## config.mk

```make
export PLATFORM = ihp-sg13g2
export DESIGN_NAME = mem_stage_lsu
export DESIGN_NICKNAME = d
export VERILOG_FILES = /design/src/rtl/mem_stage_lsu.sv
export SDC_FILE = /design/constraint.sdc
export NUM_CORES = 1
export LEC_CHECK = 0
export BUFFER_PORTS_ARGS = -buffer_cell sg13g2_buf_4
export CORE_UTILIZATION = 55
export CTS_CLUSTER_SIZE = 8
export DETAILED_ROUTE_END_ITERATION = 12
export PLACE_DENSITY = 0.94
export SYNTH_ARGS = -nofsm -noshare
export SYNTH_HDL_FRONTEND = slang
export SYNTH_SLANG_ARGS = --single-unit
```

## constraint.sdc

```tcl
create_clock -name clk -period 2.2 [get_ports clk]
set_input_delay 0.11 -clock clk [delete_from_list [all_inputs] [get_ports clk]]
set_output_delay 0.11 -clock clk [all_outputs]
set_load 0.005 [all_outputs]
```

## src/rtl/mem_stage_lsu.sv

```systemverilog
// mem_stage_lsu: memory-stage LSU issuing one variable-latency dmem access at a time.
// Define MIPS150_LSU_MISALIGN_TRAP_EN to add the misalign trap output.
module mem_stage_lsu #(
  parameter int ADDR_W = 32
) (
  input  logic              clk,
  input  logic              rst,
  input  logic              in_valid,
  input  logic [1:0]        mem_write,
  input  logic [2:0]        mask,
  input  logic              mem_to_reg,
  input  logic [ADDR_W-1:0] addr,
  input  logic [31:0]       store_data,
  output logic              stall,
  output logic              dmem_req,
  output logic [3:0]        dmem_we,
  output logic [ADDR_W-3:0] dmem_addr,
  output logic [31:0]       dmem_wdata,
  input  logic              dmem_gnt,
  input  logic              dmem_rvalid,
  input  logic [31:0]       dmem_rdata,
  output logic [31:0]       load_data,
  output logic              load_valid
`ifdef MIPS150_LSU_MISALIGN_TRAP_EN
  , output logic            misalign
`endif
);
  typedef enum logic [1:0] {IDLE, REQ, WAIT} state_t;
  state_t state, state_nx;
  logic done, store, load, memop, accept, mis;
  logic [2:0] mask_q;
  logic [1:0] off_q;
  logic [3:0] we_nx;
  logic [31:0] wd_nx, ld_ext;
  logic [15:0] ld_h;
  logic [7:0] ld_b;
  assign store = |mem_write;
  assign load = !store && mem_to_reg;
  assign memop = in_valid && (store || load);
  assign accept = state == IDLE && memop && !done;
  assign stall = state != IDLE || (memop && !done);
`ifdef MIPS150_LSU_MISALIGN_TRAP_EN
  assign mis = ((mem_write == 2'b10 || (load && (mask == 3'b001 || mask == 3'b100))) && addr[0]) ||
               ((mem_write == 2'b11 || (load && mask != 3'b000 && mask != 3'b001 && mask != 3'b011 && mask != 3'b100)) && |addr[1:0]);
`else
  assign mis = 1'b0;
`endif
  always_comb begin
    we_nx = mem_write == 2'b01 ? 4'b1000 >> addr[1:0] : mem_write == 2'b10 ? (addr[1] ? 4'b0011 : 4'b1100) : 4'b1111;
    wd_nx = mem_write == 2'b01 ? {4{store_data[7:0]}} : mem_write == 2'b10 ? {2{store_data[15:0]}} : store_data;
    // big-endian lanes: offset 0 is the most significant byte
    ld_b = off_q == 2'd0 ? dmem_rdata[31:24] : off_q == 2'd1 ? dmem_rdata[23:16] : off_q == 2'd2 ? dmem_rdata[15:8] : dmem_rdata[7:0];
    ld_h = off_q[1] ? dmem_rdata[15:0] : dmem_rdata[31:16];
    ld_ext = mask_q == 3'b000 ? {{24{ld_b[7]}}, ld_b} :
             mask_q == 3'b001 ? {{16{ld_h[15]}}, ld_h} :
             mask_q == 3'b011 ? {24'b0, ld_b} :
             mask_q == 3'b100 ? {16'b0, ld_h} : dmem_rdata;
    state_nx = state == IDLE ? (accept && !mis ? REQ : IDLE) :
               state == REQ  ? (dmem_gnt ? (|dmem_we ? IDLE : WAIT) : REQ) :
               (dmem_rvalid ? IDLE : WAIT);
  end
  always_ff @(posedge clk) state <= rst ? IDLE : state_nx;
  always_ff @(posedge clk) begin
    if (rst) begin
      done <= 1'b0;
      dmem_req <= 1'b0;
      dmem_we <= '0;
      dmem_addr <= '0;
      dmem_wdata <= '0;
      load_data <= '0;
      load_valid <= 1'b0;
      mask_q <= '0;
      off_q <= '0;
    end else begin
      done <= 1'b0;
      load_valid <= 1'b0;
      if (accept && !mis) begin
        dmem_req <= 1'b1;
        dmem_addr <= addr[ADDR_W-1:2];
        dmem_we <= store ? we_nx : 4'b0000;
        dmem_wdata <= store ? wd_nx : '0;
        mask_q <= mask;
        off_q <= addr[1:0];
      end
      // a store request always has a nonzero byte enable, so we == 0 marks a load
      if (state == REQ && dmem_gnt) begin
        dmem_req <= 1'b0;
        done <= |dmem_we;
      end
      if (state == WAIT && dmem_rvalid) begin
        load_data <= ld_ext;
        load_valid <= 1'b1;
        done <= 1'b1;
      end
      if (accept && mis) begin
        done <= 1'b1;
        load_valid <= load;
        if (load) load_data <= '0;
      end
    end
  end
`ifdef MIPS150_LSU_MISALIGN_TRAP_EN
  always_ff @(posedge clk) misalign <= !rst && accept && mis;
`endif
endmodule

```

## ihp-sg13g2_excerpts/config.mk

```make
# Excerpt of ihp-sg13g2/config.mk
# The design's config.mk overrides what is set with ?=.
export DONT_USE_CELLS += \
sg13g2_lgcp_1 \
sg13g2_sighold \
sg13g2_slgcp_1 \
sg13g2_dfrbp_2
export IO_PLACER_V ?= Metal2
export IO_PLACER_H ?= Metal3
export CORE_MARGIN ?= 17.5
export PLACE_DENSITY ?= 0.65
export MIN_ROUTING_LAYER    ?= Metal2
export MAX_ROUTING_LAYER    ?= Metal5
```

## ihp-sg13g2_excerpts/tech.lef

```lef
# Excerpt of ihp-sg13g2/lef/sg13g2_tech.lef
LAYER Metal1
  TYPE ROUTING ;
  DIRECTION HORIZONTAL ;
  PITCH 0.42 ;
  WIDTH 0.16 ;
END Metal1
LAYER Metal2
  TYPE ROUTING ;
  DIRECTION VERTICAL ;
  PITCH 0.48 ;
  WIDTH 0.20 ;
END Metal2
LAYER Metal3
  TYPE ROUTING ;
  DIRECTION HORIZONTAL ;
  PITCH 0.42 ;
  WIDTH 0.20 ;
END Metal3
LAYER Metal4
  TYPE ROUTING ;
  DIRECTION VERTICAL ;
  PITCH 0.48 ;
  WIDTH 0.20 ;
END Metal4
LAYER Metal5
  TYPE ROUTING ;
  DIRECTION HORIZONTAL ;
  PITCH 0.42 ;
  WIDTH 0.20 ;
END Metal5
# Excerpt of ihp-sg13g2/lef/sg13g2_stdcell.lef
SITE CoreSite
  CLASS CORE ;
  SIZE 0.48 BY 3.78 ;
END CoreSite
```

## ihp-sg13g2_excerpts/setRC.tcl

```tcl
# Excerpt of ihp-sg13g2/setRC.tcl
# Resistance in kohm and capacitance in pF, per um of wire. Final timing uses extracted values instead.
set_layer_rc -layer Metal2 -resistance 2.53519E-03 -capacitance 1.69121E-04
set_layer_rc -layer Metal3 -resistance 1.54329E-03 -capacitance 1.82832E-04
set_layer_rc -layer Metal4 -resistance 6.31424E-04 -capacitance 1.66454E-04
set_layer_rc -layer Metal5 -resistance 6.84051E-04 -capacitance 8.57431E-05
set_wire_rc -signal -resistance 2.07259E-03 -capacitance 1.73072E-04
set_wire_rc -clock -resistance 2.48603E-03 -capacitance 1.44812E-04
```

## ihp-sg13g2_excerpts/cells.lib

```liberty
/* Excerpt of the cell library that the flow read, with its values unchanged. It holds, for a
   selection of cell families, the type with the most total area after synthesis of run 1. It also
   covers part of the worst setup path after synthesis of run 1. Delay tables are given for some
   arcs of that path, cut to the rows and columns near its slews and loads. Where several tables fit
   an arc's edges, the slowest sets its delay; tables that set no delay on this path are left out.
   The other tables are samples, cut to their first index points. Everything else is left out. */
/* ihp-sg13g2/lib/sg13g2_stdcell_typ_1p20V_25C.lib */
library (sg13g2_stdcell_typ_1p20V_25C) {
  delay_model : table_lookup;
  capacitive_load_unit (1,pf);
  leakage_power_unit : "1pW";
  time_unit : "1ns";
  voltage_unit : "1V";
  nom_temperature : 25;
  nom_voltage : 1.2;
  operating_conditions (sg13g2_stdcell_typ_1p20V_25C) {
    process : 1;
    temperature : 25;
    voltage : 1.2;
  }
  power_lut_template (POWER_7x7ds1) {
    variable_1 : input_transition_time;
    variable_2 : total_output_net_capacitance;
  }
  lu_table_template (TIMING_DELAY_7x7ds1) {
    variable_1 : input_net_transition;
    variable_2 : total_output_net_capacitance;
  }
  power_lut_template (passive_POWER_7x1ds1) {
    variable_1 : input_transition_time;
  }
  cell (sg13g2_a21o_1) {
    area : 12.7008;
    pin (X) {
      direction : "output";
      function : "((A1*A2)+B1)";
      timing () {
        related_pin : "A1";
        timing_sense : positive_unate;
        timing_type : combinational;
        when : "!B1";
        cell_fall (TIMING_DELAY_7x7ds1) {
          index_1 ("0.0186, 0.0966");
          index_2 ("0.001, 0.0234, 0.039");
          values ( \
            "0.0920313, 0.15567, 0.191379", \
            "0.121914, 0.18623, 0.222115" \
          );
        }
      }
    }
    pin (A1) {
      direction : "input";
      capacitance : 0.00271758;
      rise_capacitance : 0.00270998;
      fall_capacitance : 0.00272519;
    }
    pin (A2) {
      direction : "input";
      capacitance : 0.00280734;
      rise_capacitance : 0.00285139;
      fall_capacitance : 0.00276328;
    }
    pin (B1) {
      direction : "input";
      capacitance : 0.00263163;
      rise_capacitance : 0.00269596;
      fall_capacitance : 0.00256731;
    }
  }
  cell (sg13g2_a21oi_1) {
    area : 9.072;
    cell_leakage_power : 114.477;
    pin (Y) {
      direction : "output";
      function : "!((A1*A2)+B1)";
    }
    pin (A1) {
      direction : "input";
      capacitance : 0.00301392;
      rise_capacitance : 0.00298592;
      fall_capacitance : 0.00304192;
    }
    pin (A2) {
      direction : "input";
      capacitance : 0.00304949;
      rise_capacitance : 0.00309582;
      fall_capacitance : 0.00300316;
    }
    pin (B1) {
      direction : "input";
      capacitance : 0.00287829;
      rise_capacitance : 0.0029488;
      fall_capacitance : 0.00280779;
    }
  }
  cell (sg13g2_and2_1) {
    area : 9.072;
    pin (X) {
      direction : "output";
      function : "(A*B)";
      timing () {
        related_pin : "B";
        timing_sense : positive_unate;
        timing_type : combinational;
        cell_fall (TIMING_DELAY_7x7ds1) {
          index_1 ("0.0186, 0.0966, 0.174");
          index_2 ("0.001, 0.0234");
          values ( \
            "0.0614448, 0.117965", \
            "0.0973659, 0.155017", \
            "0.120862, 0.179861" \
          );
        }
      }
    }
    pin (A) {
      direction : "input";
      capacitance : 0.00254256;
      rise_capacitance : 0.00254437;
      fall_capacitance : 0.00254074;
    }
    pin (B) {
      direction : "input";
      capacitance : 0.00253612;
      rise_capacitance : 0.0025895;
      fall_capacitance : 0.00248274;
    }
  }
  cell (sg13g2_buf_8) {
    area : 23.5872;
    pin (X) {
      direction : "output";
      function : "A";
      timing () {
        related_pin : "A";
        timing_sense : positive_unate;
        timing_type : combinational;
        cell_rise (TIMING_DELAY_7x7ds1) {
          index_1 ("0.0186, 0.0966");
          index_2 ("0.001, 0.1872, 0.312");
          values ( \
            "0.0558704, 0.128711, 0.172578", \
            "0.0936785, 0.167695, 0.211413" \
          );
        }
        cell_fall (TIMING_DELAY_7x7ds1) {
          index_1 ("0.0186, 0.0966");
          index_2 ("0.001, 0.1872");
          values ( \
            "0.0630408, 0.128584", \
            "0.100198, 0.166951" \
          );
        }
      }
    }
    pin (A) {
      direction : "input";
      capacitance : 0.00856578;
      rise_capacitance : 0.00870885;
      fall_capacitance : 0.00842272;
    }
  }
  cell (sg13g2_dfrbpq_1) {
    area : 48.9888;
    cell_leakage_power : 510.516;
    pin (Q) {
      direction : "output";
      function : "IQ";
      timing () {
        related_pin : "CLK";
        timing_sense : non_unate;
        timing_type : rising_edge;
        cell_rise (TIMING_DELAY_7x7ds1) {
          index_1 ("0.0186, 0.0966");
          index_2 ("0.001, 0.0234, 0.039");
          values ( \
            "0.156312, 0.221556, 0.264872", \
            "0.193883, 0.259702, 0.303134" \
          );
        }
      }
    }
    pin (CLK) {
      direction : "input";
      capacitance : 0.00276968;
      rise_capacitance : 0.00296935;
      fall_capacitance : 0.00253673;
      internal_power () {
        rise_power (passive_POWER_7x1ds1) {
          index_1 ("0.0186, 0.0966, 0.174");
          values ( \
            "0.0110468, 0.0106605, 0.0106869" \
          );
        }
      }
    }
    pin (D) {
      direction : "input";
      capacitance : 0.00141962;
      rise_capacitance : 0.00140953;
      fall_capacitance : 0.00142972;
    }
    pin (RESET_B) {
      direction : "input";
      capacitance : 0.00508666;
      rise_capacitance : 0.00509659;
      fall_capacitance : 0.00507838;
    }
    ff (IQ,IQN) {
      clear : "RESET_B'";
      clocked_on : "CLK";
      next_state : "D";
    }
  }
  cell (sg13g2_mux4_1) {
    area : 38.1024;
    pin (X) {
      direction : "output";
      function : "(A0*(!S0*!S1))+(A1*(S0*!S1))+(A2*(!S0*S1))+(A3*(S0*S1))";
      timing () {
        related_pin : "S0";
        timing_sense : negative_unate;
        timing_type : combinational;
        when : "(A2 * !A3 * S1)";
        cell_fall (TIMING_DELAY_7x7ds1) {
          index_1 ("0.0186, 0.0966, 0.174");
          index_2 ("0.001, 0.0234");
          values ( \
            "0.194835, 0.275779", \
            "0.234428, 0.315231", \
            "0.259685, 0.3404" \
          );
        }
      }
    }
    pin (A0) {
      direction : "input";
      capacitance : 0.0027824;
      rise_capacitance : 0.00282588;
      fall_capacitance : 0.00273892;
    }
    pin (A1) {
      direction : "input";
      capacitance : 0.00275974;
      rise_capacitance : 0.00280055;
      fall_capacitance : 0.00271894;
    }
    pin (A2) {
      direction : "input";
      capacitance : 0.00278105;
      rise_capacitance : 0.0028228;
      fall_capacitance : 0.0027393;
    }
    pin (A3) {
      direction : "input";
      capacitance : 0.00284281;
      rise_capacitance : 0.00288339;
      fall_capacitance : 0.00280222;
    }
    pin (S0) {
      direction : "input";
      capacitance : 0.00824878;
      rise_capacitance : 0.00983066;
      fall_capacitance : 0.0066669;
    }
    pin (S1) {
      direction : "input";
      capacitance : 0.00501805;
      rise_capacitance : 0.0050733;
      fall_capacitance : 0.0049628;
    }
  }
  cell (sg13g2_nand2_1) {
    area : 7.2576;
    cell_leakage_power : 81.2456;
    pin (Y) {
      direction : "output";
      function : "!(A*B)";
      internal_power () {
        related_pin : "B";
        rise_power (POWER_7x7ds1) {
          index_1 ("0.0186, 0.0966, 0.174");
          index_2 ("0.001, 0.0234, 0.039");
          values ( \
            "0.00191815, 0.00206323, 0.00203896", \
            "0.00176814, 0.00192937, 0.00193448", \
            "0.00188254, 0.00186873, 0.00190522" \
          );
        }
      }
    }
    pin (A) {
      direction : "input";
      capacitance : 0.00288593;
      rise_capacitance : 0.00292764;
      fall_capacitance : 0.00284422;
    }
    pin (B) {
      direction : "input";
      capacitance : 0.00297812;
      rise_capacitance : 0.00309603;
      fall_capacitance : 0.0028602;
    }
  }
  cell (sg13g2_nand2b_1) {
    area : 9.072;
    pin (Y) {
      direction : "output";
      function : "!(!A_N*B)";
      timing () {
        related_pin : "A_N";
        timing_sense : positive_unate;
        timing_type : combinational;
        cell_fall (TIMING_DELAY_7x7ds1) {
          index_1 ("0.0186, 0.0966");
          index_2 ("0.001, 0.0234");
          values ( \
            "0.0626503, 0.158686", \
            "0.0948581, 0.191487" \
          );
        }
      }
    }
    pin (A_N) {
      direction : "input";
      capacitance : 0.00224218;
      rise_capacitance : 0.0022721;
      fall_capacitance : 0.00221226;
    }
    pin (B) {
      direction : "input";
      capacitance : 0.00302537;
      rise_capacitance : 0.00314371;
      fall_capacitance : 0.00290704;
    }
  }
  cell (sg13g2_o21ai_1) {
    area : 9.072;
    cell_leakage_power : 126.64;
    pin (Y) {
      direction : "output";
      function : "!((A1+A2)*B1)";
    }
    pin (A1) {
      direction : "input";
      capacitance : 0.00337155;
      rise_capacitance : 0.00346418;
      fall_capacitance : 0.00327892;
    }
    pin (A2) {
      direction : "input";
      capacitance : 0.0033406;
      rise_capacitance : 0.00352754;
      fall_capacitance : 0.00315366;
    }
    pin (B1) {
      direction : "input";
      capacitance : 0.00320963;
      rise_capacitance : 0.00329962;
      fall_capacitance : 0.00311964;
    }
  }
}
```

After elaboration in Yosys (flattened, before gate mapping) --
Cells that the tools add are included. W data, S select, Z words.
Storage, ports and cells: logic and storage cells 62, latch bits 0, memory bits (read-only) 0, memories 0, bits in writable memories 0, flip-flop bits (word level) 108, input port bits 107
Cells by class: bitwise operators 0, shifts and indexed selects 1, reduce and logical (&&, ||, !) cells 18, eq/ne operators 9, mux-type cells 24, $add $sub $neg 0, div/mod/pow operators 0, order comparisons 0, $mul 0
Operators by type and width (number):
- $mux W32 | 7
- $mux W8 | 3
- $mux W16 | 1
- $mux W4 | 4
- $mux W2 | 5
- $logic_and A1 B1 Y1 | 7
- $eq A2 B1 Y1 const B | 3
- $eq A2 B2 Y1 const B | 3
- $logic_not A2 Y1 | 2
- $mux W1 | 4
- $reduce_or A2 Y1 | 2
- $reduce_or A4 Y1 | 1
- $shr A4 B2 Y4 const A | 1
- $eq A3 B1 Y1 const B | 1
- $eq A3 B2 Y1 const B | 1
- $eq A3 B3 Y1 const B | 1
- $logic_not A3 Y1 | 1
- $logic_not A1 Y1 | 2
- $logic_or A1 B1 Y1 | 2
- $reduce_bool A2 Y1 | 1

Depth between registers and ports, before layout --
Gate-level depths: netlist of run 1.
word-level depth 9, gate-level depth with buffers 8

Worst setup path before layout of run 1 --
OpenSTA, ideal clock, no wires.
kind register -> register, start point register off_q[0], end point register load_data[21], data required time 2.081 ns, period minus slack after synthesis 1.078 ns, stages on the path, launching flop included 8, arrival time 0.959 ns, setup slack 1.122 ns, path buffers 3, cell sequence dfrbpq_1 > buf_8 > mux4_1 > nand2b_1 > and2_1 > buf_2 > buf_8 > a21o_1
Between the ends: longest elaborated chain between the ends 5
RTL lines:
- from (decl) | line 32 | logic [1:0] off_q;
- from (signal assigned) | line 83 | off_q <= addr[1:0];
- $eq A2 B2 Y1 | line 52 | ld_b = off_q == 2'd0 ? dmem_rdata[31:24] : off_q == 2'd1 ? dmem_rdata[23:16] : off_q == 2'd2 ? dmem_rdata[15:8 ...
- $mux W8 (2 in a row) | line 52
- $mux W8 * | line 52
- $mux W32 * | line 54 | ld_ext = mask_q == 3'b000 ? {{24{ld_b[7]}}, ld_b} :
- to (signal assigned) | line 91 | load_data <= ld_ext;
- to (decl) | line 22 | output logic [31:0] load_data,
Mark *: on every way between the ends. The rest lies on a longest branch, timed or not. A chain may end at the register's enable or synchronous reset.

Final worst setup path of run 1 --
start point register state[1], end point register dmem_addr[2]
Between the ends: longest elaborated chain between the ends 3
RTL lines:
- from (decl) | line 29 | state_t state, state_nx;
- from (signal assigned) | line 62 | always_ff @(posedge clk) state <= rst ? IDLE : state_nx;
- $logic_not A2 Y1 | line 40 | assign accept = state == IDLE && memop && !done;
- $logic_and A1 B1 Y1 (2 in a row) | line 40
- to (signal assigned) | line 79 | dmem_addr <= addr[ADDR_W-1:2];
- to (decl) | line 17 | output logic [ADDR_W-3:0] dmem_addr,
No other way between the ends.

The excerpt's cells in the synthesized netlist of run 1 --
Cells by type:
- dfrbpq_1 | number 108, total area 5290.8 µm²
- nand2_1 | number 116, total area 841.9 µm²
- a21oi_1 | number 70, total area 635.0 µm²
- o21ai_1 | number 37, total area 335.7 µm²
- mux4_1 | number 8, total area 304.8 µm²
- and2_1 | number 30, total area 272.2 µm²
- a21o_1 | number 21, total area 266.7 µm²
- nand2b_1 | number 12, total area 108.9 µm²
- buf_8 | number 3, total area 70.8 µm²
- other types (22) | number 283, total area 2699.8 µm²
- all cells | number 688, total area 10826.5 µm²

Slew, load and delay along the worst setup path after synthesis of run 1 --
OpenSTA, ideal clock, no wires.
Start of the path: kind register -> register, clock arrival at the launching flip-flop 0.0000 ns
Arc by arc:
- dfrbpq_1 | timing arc CLK->Q, edge in and out rise->rise, slew at the input 0.0000 ns, fanout 1, load 0.0087 pF, arc delay 0.1698 ns
- buf_8 | timing arc A->X, edge in and out rise->rise, slew at the input 0.0467 ns, fanout 9, load 0.0816 pF, arc delay 0.1012 ns
- mux4_1 | timing arc S0->X, edge in and out rise->fall, slew at the input 0.0542 ns, fanout 3, load 0.0114 pF, arc delay 0.2503 ns
- nand2b_1 | timing arc A_N->Y, edge in and out fall->fall, slew at the input 0.0640 ns, fanout 1, load 0.0025 pF, arc delay 0.0878 ns
- and2_1 | timing arc B->X, edge in and out fall->fall, slew at the input 0.0448 ns, fanout 1, load 0.0026 pF, arc delay 0.0775 ns
- buf_2 | timing arc A->X, edge in and out fall->fall, slew at the input 0.0206 ns, fanout 6, load 0.0220 pF, arc delay 0.0903 ns
- buf_8 | timing arc A->X, edge in and out fall->fall, slew at the input 0.0462 ns, fanout 10, load 0.0272 pF, arc delay 0.0855 ns
- a21o_1 | timing arc A1->X, edge in and out fall->fall, slew at the input 0.0266 ns, fanout 1, load 0.0014 pF, arc delay 0.0963 ns
End of the path: arrival time 0.9587 ns, data required time 2.0811 ns, setup slack 1.1224 ns

==> out/metrics.csv, run 1 <==
stage,metric,value,unit
clock_network,clk_latency,0.30,ns
hold_path,hold_depth,3,
drt,vias_per_cell,6.04,
cells_and_area,stdcell_count,1072,
clock_network,htree_num_levels,4,
die,coreArea,0.0190,mm²
sta,slew_headroom,79.3,%
drt,drc_errors,0,
critical_path,crit_top_cell,buf_1,
drt,vias,6479,
synth,syn_inst,688,
cells_and_area,layout.nets,1177,
sta,hold_viol,0,
global_route,grt_max_degree,17,
sta,post-route-period-util,74.5,%
global_route,grt_pass1_vias,6352,
die,start_util,57.0,%
die,die-area,0.0307,mm²
sta,drv_slew,0,
power_and_ir_drop,p_clk_share,31.8,%
synth,yosys_warnings,1,
hold_path,hold_path_class,input pin to flop,
sta,finalClockSkew,0.00692,ns
die,die_y,175,µm
critical_path,r2r_cells,7,
placed_design,dp.cells,1015,
drt,drt_wl_total,31000,µm
global_route,antenna_found_initial,0,
synth,synth_flop_cell,dfrbpq_1,
clock_network,clk_pin_slew,0.03,ns
drt,metal4_length,2400,µm
drt,wl_per_cell,28.9,µm
critical_path,critPathKind,flop to flop,
die,io_pins,208,
synth,synthesis.area,0.0108,mm²
clock_network,cts-root-buf,buf_8,
drt,wl_metal3,12400,µm
critical_path,crit_path_end_kind,flop,
global_route,grt.total_usage,13.7,%
critical_path,cpPeakStageDelay,0.47,ns
critical_path,crit_path_start_kind,flop,
power_and_ir_drop,max-vdd-ir-drop,0.0130,V
synth,syn_avg_cell_area,15.7,µm²
power_and_ir_drop,pwr-share-comb,14.0,%
critical_path,cp.arrival,1.79,ns
run_status,violations,max-fanout violations,
synth,synth_top_cell_area_share,48.9,%
drt,ant_nets,0,
synth,yosysMostFrequentCell,nand2_1,
synth,ys_types,31,
die,rows,36,
synth,ys_seq_area_share,48.9,%
global_route,grt-ovfl-total,0,
power_and_ir_drop,power_frac_seq,54.2,%
power_and_ir_drop,p_leak,352,nW
die,fp.dieW,175,µm
sta,fanout_violations,1,
critical_path,cp_data_required_time,2.35,ns
cells_and_area,drive_gt1_share,21.5,%
drt,wl_metal2,16100,µm
sta,rsz0062_at_grt,no,
cells_and_area,syn_to_final_growth,46.9,%
flow_run,maxCapViolCount,0,
clock_network,cts.path.max_buffers,2,
sta,max_freq,610,MHz
power_and_ir_drop,swShare,19.1,%
synth,yosysTopAreaCell,dfrbpq_1,
global_route,grt_pass1_wl,47000,µm
placed_design,numPortBuffers,207,
power_and_ir_drop,switching_power,0.00101,W
sta,worst_slew_pin_slew,0.520,ns
clock_network,postCtsSetupRepairBufs,0,
power_and_ir_drop,internal_power,0.00427,W
critical_path,cp_slowest_cell,nor4_1,
power_and_ir_drop,total_power,0.00527,W
sta,worst_hold_slack,0.0149,ns
clock_network,clock_sinks,108,
drt,drtPass1Iterations,5,
placed_design,dp_hpwl,22500,µm
critical_path,critPathMaxFanout,8,
sta,finalSetupTns,0,ns
cells_and_area,antenna_cells,0,
power_and_ir_drop,p_per_area,332,mW/mm²
critical_path,path_cells,"buf_1, nor4_1, buf_8, buf_1, buf_1, nand2_1, a21oi_1",
sta,setup_viol_count_final,0,
sta,period_minus_slack,1.64,ns
die,tapCellCount,0,
run_status,outcome,"complete, but fails checks",
placed_design,finalWeightedCongestion,0.590,
clock_network,cts_tree,built,
clock_network,numCtsBuffers,17,
drt,drt-initial-drc-count,702,
synth,synth_common_cells,"nand2_1 (116), dfrbpq_1 (108), a21oi_1 (70), inv_1 (50), o21ai_1 (37)",
synth,ys_seq_elements,108,
synth,synthTopCellsByArea,"dfrbpq_1 (49%), nand2_1 (7.8%), a21oi_1 (5.9%)",
==> cell type report <==
class,instances,area (µm²)
Timing Repair Buffer,320,4170
Sequential cell,108,5290
Clock inverter,4,21.8
Multi-Input combinational cell,465,4620
Clock buffer,17,749
Inverter,50,272
Fill cell,635,3100
Tie cell,108,784
==> routing by layer <==
layer | up-vias | part of all wire (%) | global-route usage [%]
Metal5 | - | 0.17 | 0
Metal4 | 11 | 7.7 | 1.04
Metal3 | 406 | 40 | 19.0
Metal2 | 2949 | 52 | 36.8
Metal1 | 3113 | - | -
==> logic make-up (layout without fill, tap and decap cells) <==
kind of cell	count (synthesis)	in the layout	share of synthesized area [%]
AO/OA/AOI/OAI	166	166	16.5
XOR/XNOR	1	1	0.134
buffers and inverters	114	391	8.41
flip-flops	108	108	48.9
multiplexers	19	19	4.66
other	1	108	0.0670
AND/OR/NAND/NOR	279	279	21.3
==> layout by cell type, fill, tap and decap left out <==
cell type / n
nor2_1: 36
o21ai_1: 37
buf_8: 2
nand2b_1: 12
nor2b_1: 3
dlygate4sd3_1: 36
a21oi_2: 2
or2_1: 3
a21o_1: 21
and2_1: 30
nand3b_1: 3
tiehi: 108
nand4_1: 1
a21oi_1: 70
or4_1: 2
a221oi_1: 36
mux4_1: 8
nand3_1: 30
xnor2_1: 1
nor3_2: 1
dfrbpq_1: 108
nor2_2: 1
buf_4: 207
buf_16: 16
nor3_1: 31
and4_1: 1
buf_2: 1
nand2_1: 116
inv_1: 54
nor4_1: 9
mux2_1: 11
buf_1: 75
==> timing repair <==
| action | CTS | global route |
|---|---|---|
| endpoints found under the hold margin | 36 | 0 |
| gates resized for setup | 0 | 0 |
| hold buffers | 36 | 0 |
==> worst paths after layout <==
path                      start  slack, ns             to
setup / recovery       state[1]       0.56   dmem_addr[2]
setup reg to reg       state[1]       0.56   dmem_addr[2]
hold reg to reg   dmem_wdata[1]       0.30  dmem_wdata[1]
hold / removal         addr[18]       0.01  dmem_addr[16]
==> flip-flops by register name, summed over array words and instances (netlist names) <==
name,cells
dmem_wdata,32
load_data,32
dmem_addr,30
dmem_we,4
mask_q,3
off_q,2
state,2
dmem_req,1
done,1
load_valid,1
==> worst max-delay path: cells and delay by family (launching register included) <==
kind / cells / cell delay [ns]
simple gates: 2 / 0.58
compound gates: 1 / 0.12
flops: 1 / 0.18
buf+inv: 4 / 0.63
==> power by group through the flow <==
stage,logic [W],registers [W],clock network (W)
6_report,0.000740,0.00286,0.00168
5_1_grt,0.000799,0.00286,0.00177
4_1_cts,0.000715,0.00285,0.00169
3_5_place_dp,0.000663,0.00288,0
3_3_place_gp,0.000647,0.00287,0
2_1_floorplan,0.000335,0.00286,0
==> through the flow <==
step	instance area [µm²]	setup WS, ns	util [%]
2_1_floorplan	11600	1.12	-
3_3_place_gp	14500	0.735	76.5
3_5_place_dp	14500	0.677	76.5
4_1_cts	15900	0.616	83.7
5_1_grt	15900	0.416	83.7
6_report	15900	0.560	83.7
(Power assumes the default switching activity.)
==> run 2, diff against run 1 <==
ABC_AREA = 1   (was unset)
CORE_UTILIZATION = 47   (was 55)
PLACE_DENSITY = 0.86   (was 0.94)
clock period = 1.4 ns   (was 2.2 ns; I/O delays follow)
==> run 2 against run 1 <==
Compared with the run above:
- the run still ends with max-fanout violations unresolved
- critical path type unchanged
- sequential share of layout area shrank 0.18 points
- fmax grew 32%
- global-route usage shrank 2.5 points
- critical path depth is the same
- register-to-register slack lost 0.40 ns
- first-iteration DRC count shrank 22%
- cell count grew 3.9%
- sequential cell count is the same
- largest cell class unchanged
- clock skew shrank 0.0018 ns
- count of clock-buffer cells in the layout is the same
- highest routed layer is now Metal4
- synthesized area shrank 1.9%
- synthesized cell count grew 2.2%
==> out/metrics.csv, run 2 <==
stage,metric,value,unit
global_route,grt.total_usage,11.1,%
sta,max_freq,805,MHz
clock_network,cts.path.max_buffers,2,
critical_path,crit_top_cell,buf_2,
clock_network,cts_tree,built,
hold_path,hold_path_class,input pin to flop,
synth,ys_types,26,
cells_and_area,drive_gt1_share,25.6,%
placed_design,place_ws,0.200,ns
run_status,violations,max-fanout violations,
sta,finalSetupTns,0,ns
sta,post-route-period-util,88.8,%
sta,period_minus_slack,1.24,ns
placed_design,numPortBuffers,207,
synth,yosys_warnings,1,
cells_and_area,antenna_cells,0,
critical_path,crit_path_start_kind,flop,
synth,synth_top_cell_area_share,49.8,%
flow_run,maxCapViolCount,0,
clock_network,htree_num_levels,4,
cells_and_area,syn_to_final_growth,50.6,%
global_route,antenna_found_initial,0,
placed_design,finalWeightedCongestion,0.608,
synth,synth_flop_cell,dfrbpq_1,
critical_path,worst-path-buf-inv,3,
drt,vias_per_cell,5.56,
critical_path,cp.arrival,1.42,ns
die,coreArea,0.0221,mm²
global_route,grt_max_degree,17,
sta,drv_slew,0,
power_and_ir_drop,max-vdd-ir-drop,0.0112,V
drt,wl_per_cell,25.3,µm
global_route,grt_pass1_wl,42700,µm
synth,synth_common_cells,"dfrbpq_1 (108), a21oi_1 (100), o21ai_1 (99), nand2_1 (95), inv_1 (51)",
critical_path,critPathKind,flop to flop,
global_route,grt-ovfl-total,0,
clock_network,postCtsSetupRepairBufs,0,
cells_and_area,final_common_cell,buf_4,
sta,setup_viol_count_final,0,
synth,yosysMostFrequentCell,dfrbpq_1,
cells_and_area,fillers,993,
synth,ys_seq_area_share,49.8,%
critical_path,path_cells,"nor2_1, nand2_2, buf_2, buf_2, buf_1, o21ai_1, a21oi_1",
placed_design,dp_hpwl,22500,µm
synth,syn_avg_cell_area,15.1,µm²
synth,synthTopCellsByArea,"dfrbpq_1 (50%), a21oi_1 (8.5%), o21ai_1 (8.5%)",
cells_and_area,layout.nets,1219,
power_and_ir_drop,p_leak,519,nW
synth,ys_seq_elements,108,
drt,vias,6195,
critical_path,cp_top_family,buffers and inverters,
clock_network,numCtsBuffers,17,
sta,slew_headroom,90.3,%
sta,rsz0062_at_grt,no,
die,die_y,185,µm
die,start_util,48.1,%
sta,setup_slack,0.157,ns
clock_network,clk_latency,0.30,ns
critical_path,critPathMaxFanout,8,
clock_network,clk_pin_slew,0.03,ns
critical_path,cp_slowest_cell,dfrbpq_1,
sta,worst_slew_pin_slew,0.242,ns
drt,drc_errors,0,
global_route,grt_pass1_vias,6266,
die,rows,39,
power_and_ir_drop,p_per_area,535,mW/mm²
die,die-area,0.0343,mm²
sta,fanout_violations,1,
drt,drt_wl_total,28200,µm
critical_path,crit_path_end_kind,flop,
drt,drtPass1Iterations,5,
synth,syn_inst,703,
cells_and_area,final_cell_mix,"buf_4 (207), dfrbpq_1 (108), tiehi (108)",
critical_path,cp_data_required_time,1.57,ns
die,io_pins,208,
die,tapCellCount,0,
synth,yosysTopAreaCell,dfrbpq_1,
clock_network,clock_sinks,108,
sta,finalClockSkew,0.00512,ns
run_status,outcome,"complete, but fails checks",
cells_and_area,top_regs,"dmem_wdata (32), load_data (32), dmem_addr (30)",
sta,hold_viol,0,
critical_path,cpPeakStageDelay,0.20,ns
drt,drt-initial-drc-count,550,
die,fp.dieW,185,µm
clock_network,cts-root-buf,buf_8,
drt,ant_nets,0,
synth,synthesis.area,0.0106,mm²
## run 2: cell type report
class | instances | area (µm²) | area share (%)
Clock inverter | 4 | 21.8 | 0.136
Timing Repair Buffer | 334 | 4340 | 27.1
Clock buffer | 17 | 749 | 4.69
Tie cell | 108 | 784 | 4.90
Sequential cell | 108 | 5290 | 33.1
Multi-Input combinational cell | 483 | 4460 | 27.9
Inverter | 60 | 350 | 2.19
## run 2: kinds of logic (layout without fill, tap and decap cells)
group,Yosys count,count (layout),synth area share (%)
AO/OA/AOI/OAI,249,249,23.2
AND/OR/NAND/NOR,234,234,18.8
buffers and inverters,111,415,8.15
flip-flops,108,108,49.8
other,1,108,0.0683
## run 2: power by group
part,total (W),switching (W),internal [W]
Sequential,0.00457,0.0000987,0.00447
Combinational,0.00140,0.000714,0.000682
Clock,0.00260,0.000878,0.00172
## run 2: path summary, 6_finish.rpt
kind                        end  slack, ns     startpoint  depth (start not counted)
setup / recovery   dmem_addr[7]       0.16       state[0]                          7
hold / removal    dmem_wdata[4]       0.02  store_data[4]                          3
setup reg to reg   dmem_addr[7]       0.16       state[0]                          7
hold reg to reg   dmem_addr[20]       0.29  dmem_addr[20]                          2
## run 2: timing repair
action	4_1_cts	5_1_grt
hold buffers	42	0
resized for setup	0	0
endpoints found under the hold margin	43	0
## run 2: stage by stage
stage	hold WS [ns]	std cells	power [W]	utilization (%)	cell area, µm²
2_1_floorplan	0.192	810	0.00524	-	11400
3_3_place_gp	0.242	1051	0.00586	65.8	14500
4_1_cts	0.00434	1114	0.00858	72.4	16000
3_5_place_dp	0.243	1051	0.00589	65.8	14500
6_report	0.0188	1114	0.00856	72.4	16000
5_1_grt	0.0124	1114	0.00887	72.4	16000
## run 2: worst register-to-register path, stage delays in order, from the launching register on
cell and delay (ns):
dfrbpq_1 0.20, nor2_1 0.14, nand2_2 0.16, buf_2 0.16
buf_2 0.12, buf_1 0.14, o21ai_1 0.14, a21oi_1 0.06
## run 2: metal layers
layer	wire (µm)	global-route usage [%]
Metal5	0	0
Metal2	14600	28.4
Metal3	11700	16.5
Metal4	1900	0.851
==> run 3, diff against run 2 <==
ABC_AREA = unset   (was 1)
CORE_UTILIZATION = 48   (was 47)
PLACE_DENSITY = 0.87   (was 0.86)
==> run 3 against run 2 <==
Compared with the run above:
- the flow still finishes with violations (max-fanout violations)
- fmax shrank 4.0%
- largest cell class unchanged
- count of clock-buffer cells in the layout is the same
- clock skew shrank 0.0019 ns
==> out/metrics.csv, run 3 (synthesis gave the netlist of run 1 again) <==
stage,metric,value,unit
run_status,outcome,"complete, but fails checks",
run_status,violations,max-fanout violations,
hold_path,worstHoldStart,dmem_rdata[6],
die,fp.dieW,185,µm
power_and_ir_drop,total_power,0.00825,W
critical_path,worstReg2RegEnd,load_data[6],
critical_path,crit_path_start_kind,flop,
placed_design,numPortBuffers,207,
critical_path,reg2reg_from,state[0],
clock_network,clock_sinks,108,
global_route,grt_pass1_wl,44000,µm
hold_path,hold_depth,5,
drt,drt_wl_total,28900,µm
placed_design,dp_hpwl,22600,µm
die,die_y,185,µm
cells_and_area,final_common_cell,buf_4,
die,coreArea,0.0221,mm²
hold_path,hold_path_class,input pin to flop,
global_route,grt_max_degree,17,
hold_path,worstHoldEndpoint,load_data[6],
placed_design,finalWeightedCongestion,0.582,
critical_path,path_cells,"nand3b_1, buf_1, buf_1, buf_1, nor4_1, o21ai_1, nand3_1",
drt,drtPass1Iterations,5,
cells_and_area,syn_to_final_growth,49.4,%
clock_network,cts_tree,built,
drt,vias_per_cell,5.71,
critical_path,cp.arrival,1.47,ns
clock_network,postCtsSetupRepairBufs,0,
critical_path,critPathKind,flop to flop,
cells_and_area,fillers,949,
critical_path,reg2reg_slack,0.11,ns
critical_path,crit_path_end_kind,flop,
cells_and_area,layout.nets,1193,
clock_network,numCtsBuffers,17,
sta,post-route-period-util,92.4,%
clock_network,clk_latency,0.30,ns
cells_and_area,final_cell_mix,"buf_4 (208), nand2_1 (116), dfrbpq_1 (108), tiehi (108), buf_1 (73)",
global_route,grt-ovfl-total,0,
global_route,antenna_found_initial,0,
die,rows,39,
sta,worst_slew_pin_slew,0.390,ns
clock_network,cts-root-buf,buf_8,
sta,rsz0062_at_grt,no,
sta,max_freq,773,MHz
power_and_ir_drop,max-vdd-ir-drop,0.0120,V
critical_path,r2r_cells,7,
sta,slew_headroom,84.4,%
clock_network,clk_pin_slew,0.03,ns
drt,wl_per_cell,26.6,µm
cells_and_area,antenna_cells,0,
sta,fanout_violations,1,
cells_and_area,top_regs,"dmem_wdata (32), load_data (32), dmem_addr (30)",
global_route,grt.total_usage,11.4,%
critical_path,critPathMaxFanout,8,
clock_network,htree_num_levels,4,
drt,vias,6208,
die,tapCellCount,0,
drt,drc_errors,0,
power_and_ir_drop,p_per_area,510,mW/mm²
sta,period_minus_slack,1.29,ns
global_route,grt_pass1_vias,6206,
power_and_ir_drop,p_leak,514,nW
critical_path,crit_top_cell,buf_1,
cells_and_area,drive_gt1_share,21.9,%
die,io_pins,208,
clock_network,cts.path.max_buffers,2,
sta,setup_viol_count_final,0,
sta,hold_viol,0,
die,start_util,49.0,%
critical_path,cpPeakStageDelay,0.22,ns
critical_path,cp_slowest_cell,nor4_1,
critical_path,cp_data_required_time,1.58,ns
sta,drv_slew,0,
flow_run,maxCapViolCount,0,
sta,finalClockSkew,0.00319,ns
drt,ant_nets,0,
drt,drt-initial-drc-count,567,
sta,finalSetupTns,0,ns
die,die-area,0.0343,mm²
-- run 3: layer usage --
| metal | global-route usage (%) | up-vias | wire (µm) |
|---|---|---|---|
| Metal3 | 16.5 | 246 | 12000 |
| Metal5 | 0 | - | 0 |
| Metal4 | 0.249 | 0 | 1310 |
| Metal2 | 30.4 | 2815 | 15600 |
| Metal1 | - | 3147 | - |
-- run 3: through the flow --
step	cells	worst slack (ns)	hold WS, ns	area, µm²	utilization [%]
5_1_grt	1088	0.0268	0.0210	16200	73.3
4_1_cts	1088	0.117	0.000330	16200	73.2
6_report	1088	0.106	0.0266	16200	73.3
2_1_floorplan	795	0.322	0.176	11600	-
3_5_place_dp	1020	0.141	0.243	14600	66.3
3_3_place_gp	1020	0.197	0.239	14600	66.3
-- run 3: critical path: cells and delay by family, from the launching register on --
kind / cells / cell delay [ns]
buffers and inverters: 3 / 0.42
and+or+nand+nor: 3 / 0.44
AOI/OAI and AO/OA: 1 / 0.10
DFF: 1 / 0.21
-- run 3: area by class of cell --
type	instances	area (µm²)	area share (%)
Clock buffer	17	749	4.63
Clock inverter	4	21.8	0.135
Inverter	50	272	1.68
Multi-Input combinational cell	465	4630	28.6
Sequential cell	108	5290	32.7
Tie cell	108	784	4.84
Timing Repair Buffer	336	4430	27.4
-- run 3: worst max path at each step --
stage	from	endpoint	slack (ns)	depth (start not counted)
global route	state[0]	load_data[6]	0.03	7
global placement	done	dmem_addr[7]	0.20	7
detailed placement	state[0]	load_data[6]	0.14	7
CTS	done	dmem_addr[24]	0.12	7
floorplan	off_q[0]	load_data[21]	0.32	7
finish	state[0]	load_data[6]	0.11	7
-- run 3: timing repair --
item	CTS	global route
endpoints found under the hold margin	46	0
setup endpoints to repair	0	16
gates resized for setup	0	1
hold buffers	47	0
-- run 3: report_power, final --
group,switching (W),total (W),internal (W)
Combinational,0.000556,0.00117,0.000616
Sequential,0.0000829,0.00449,0.00441
Clock,0.000871,0.00259,0.00172
Total,0.00151,0.00825,0.00674
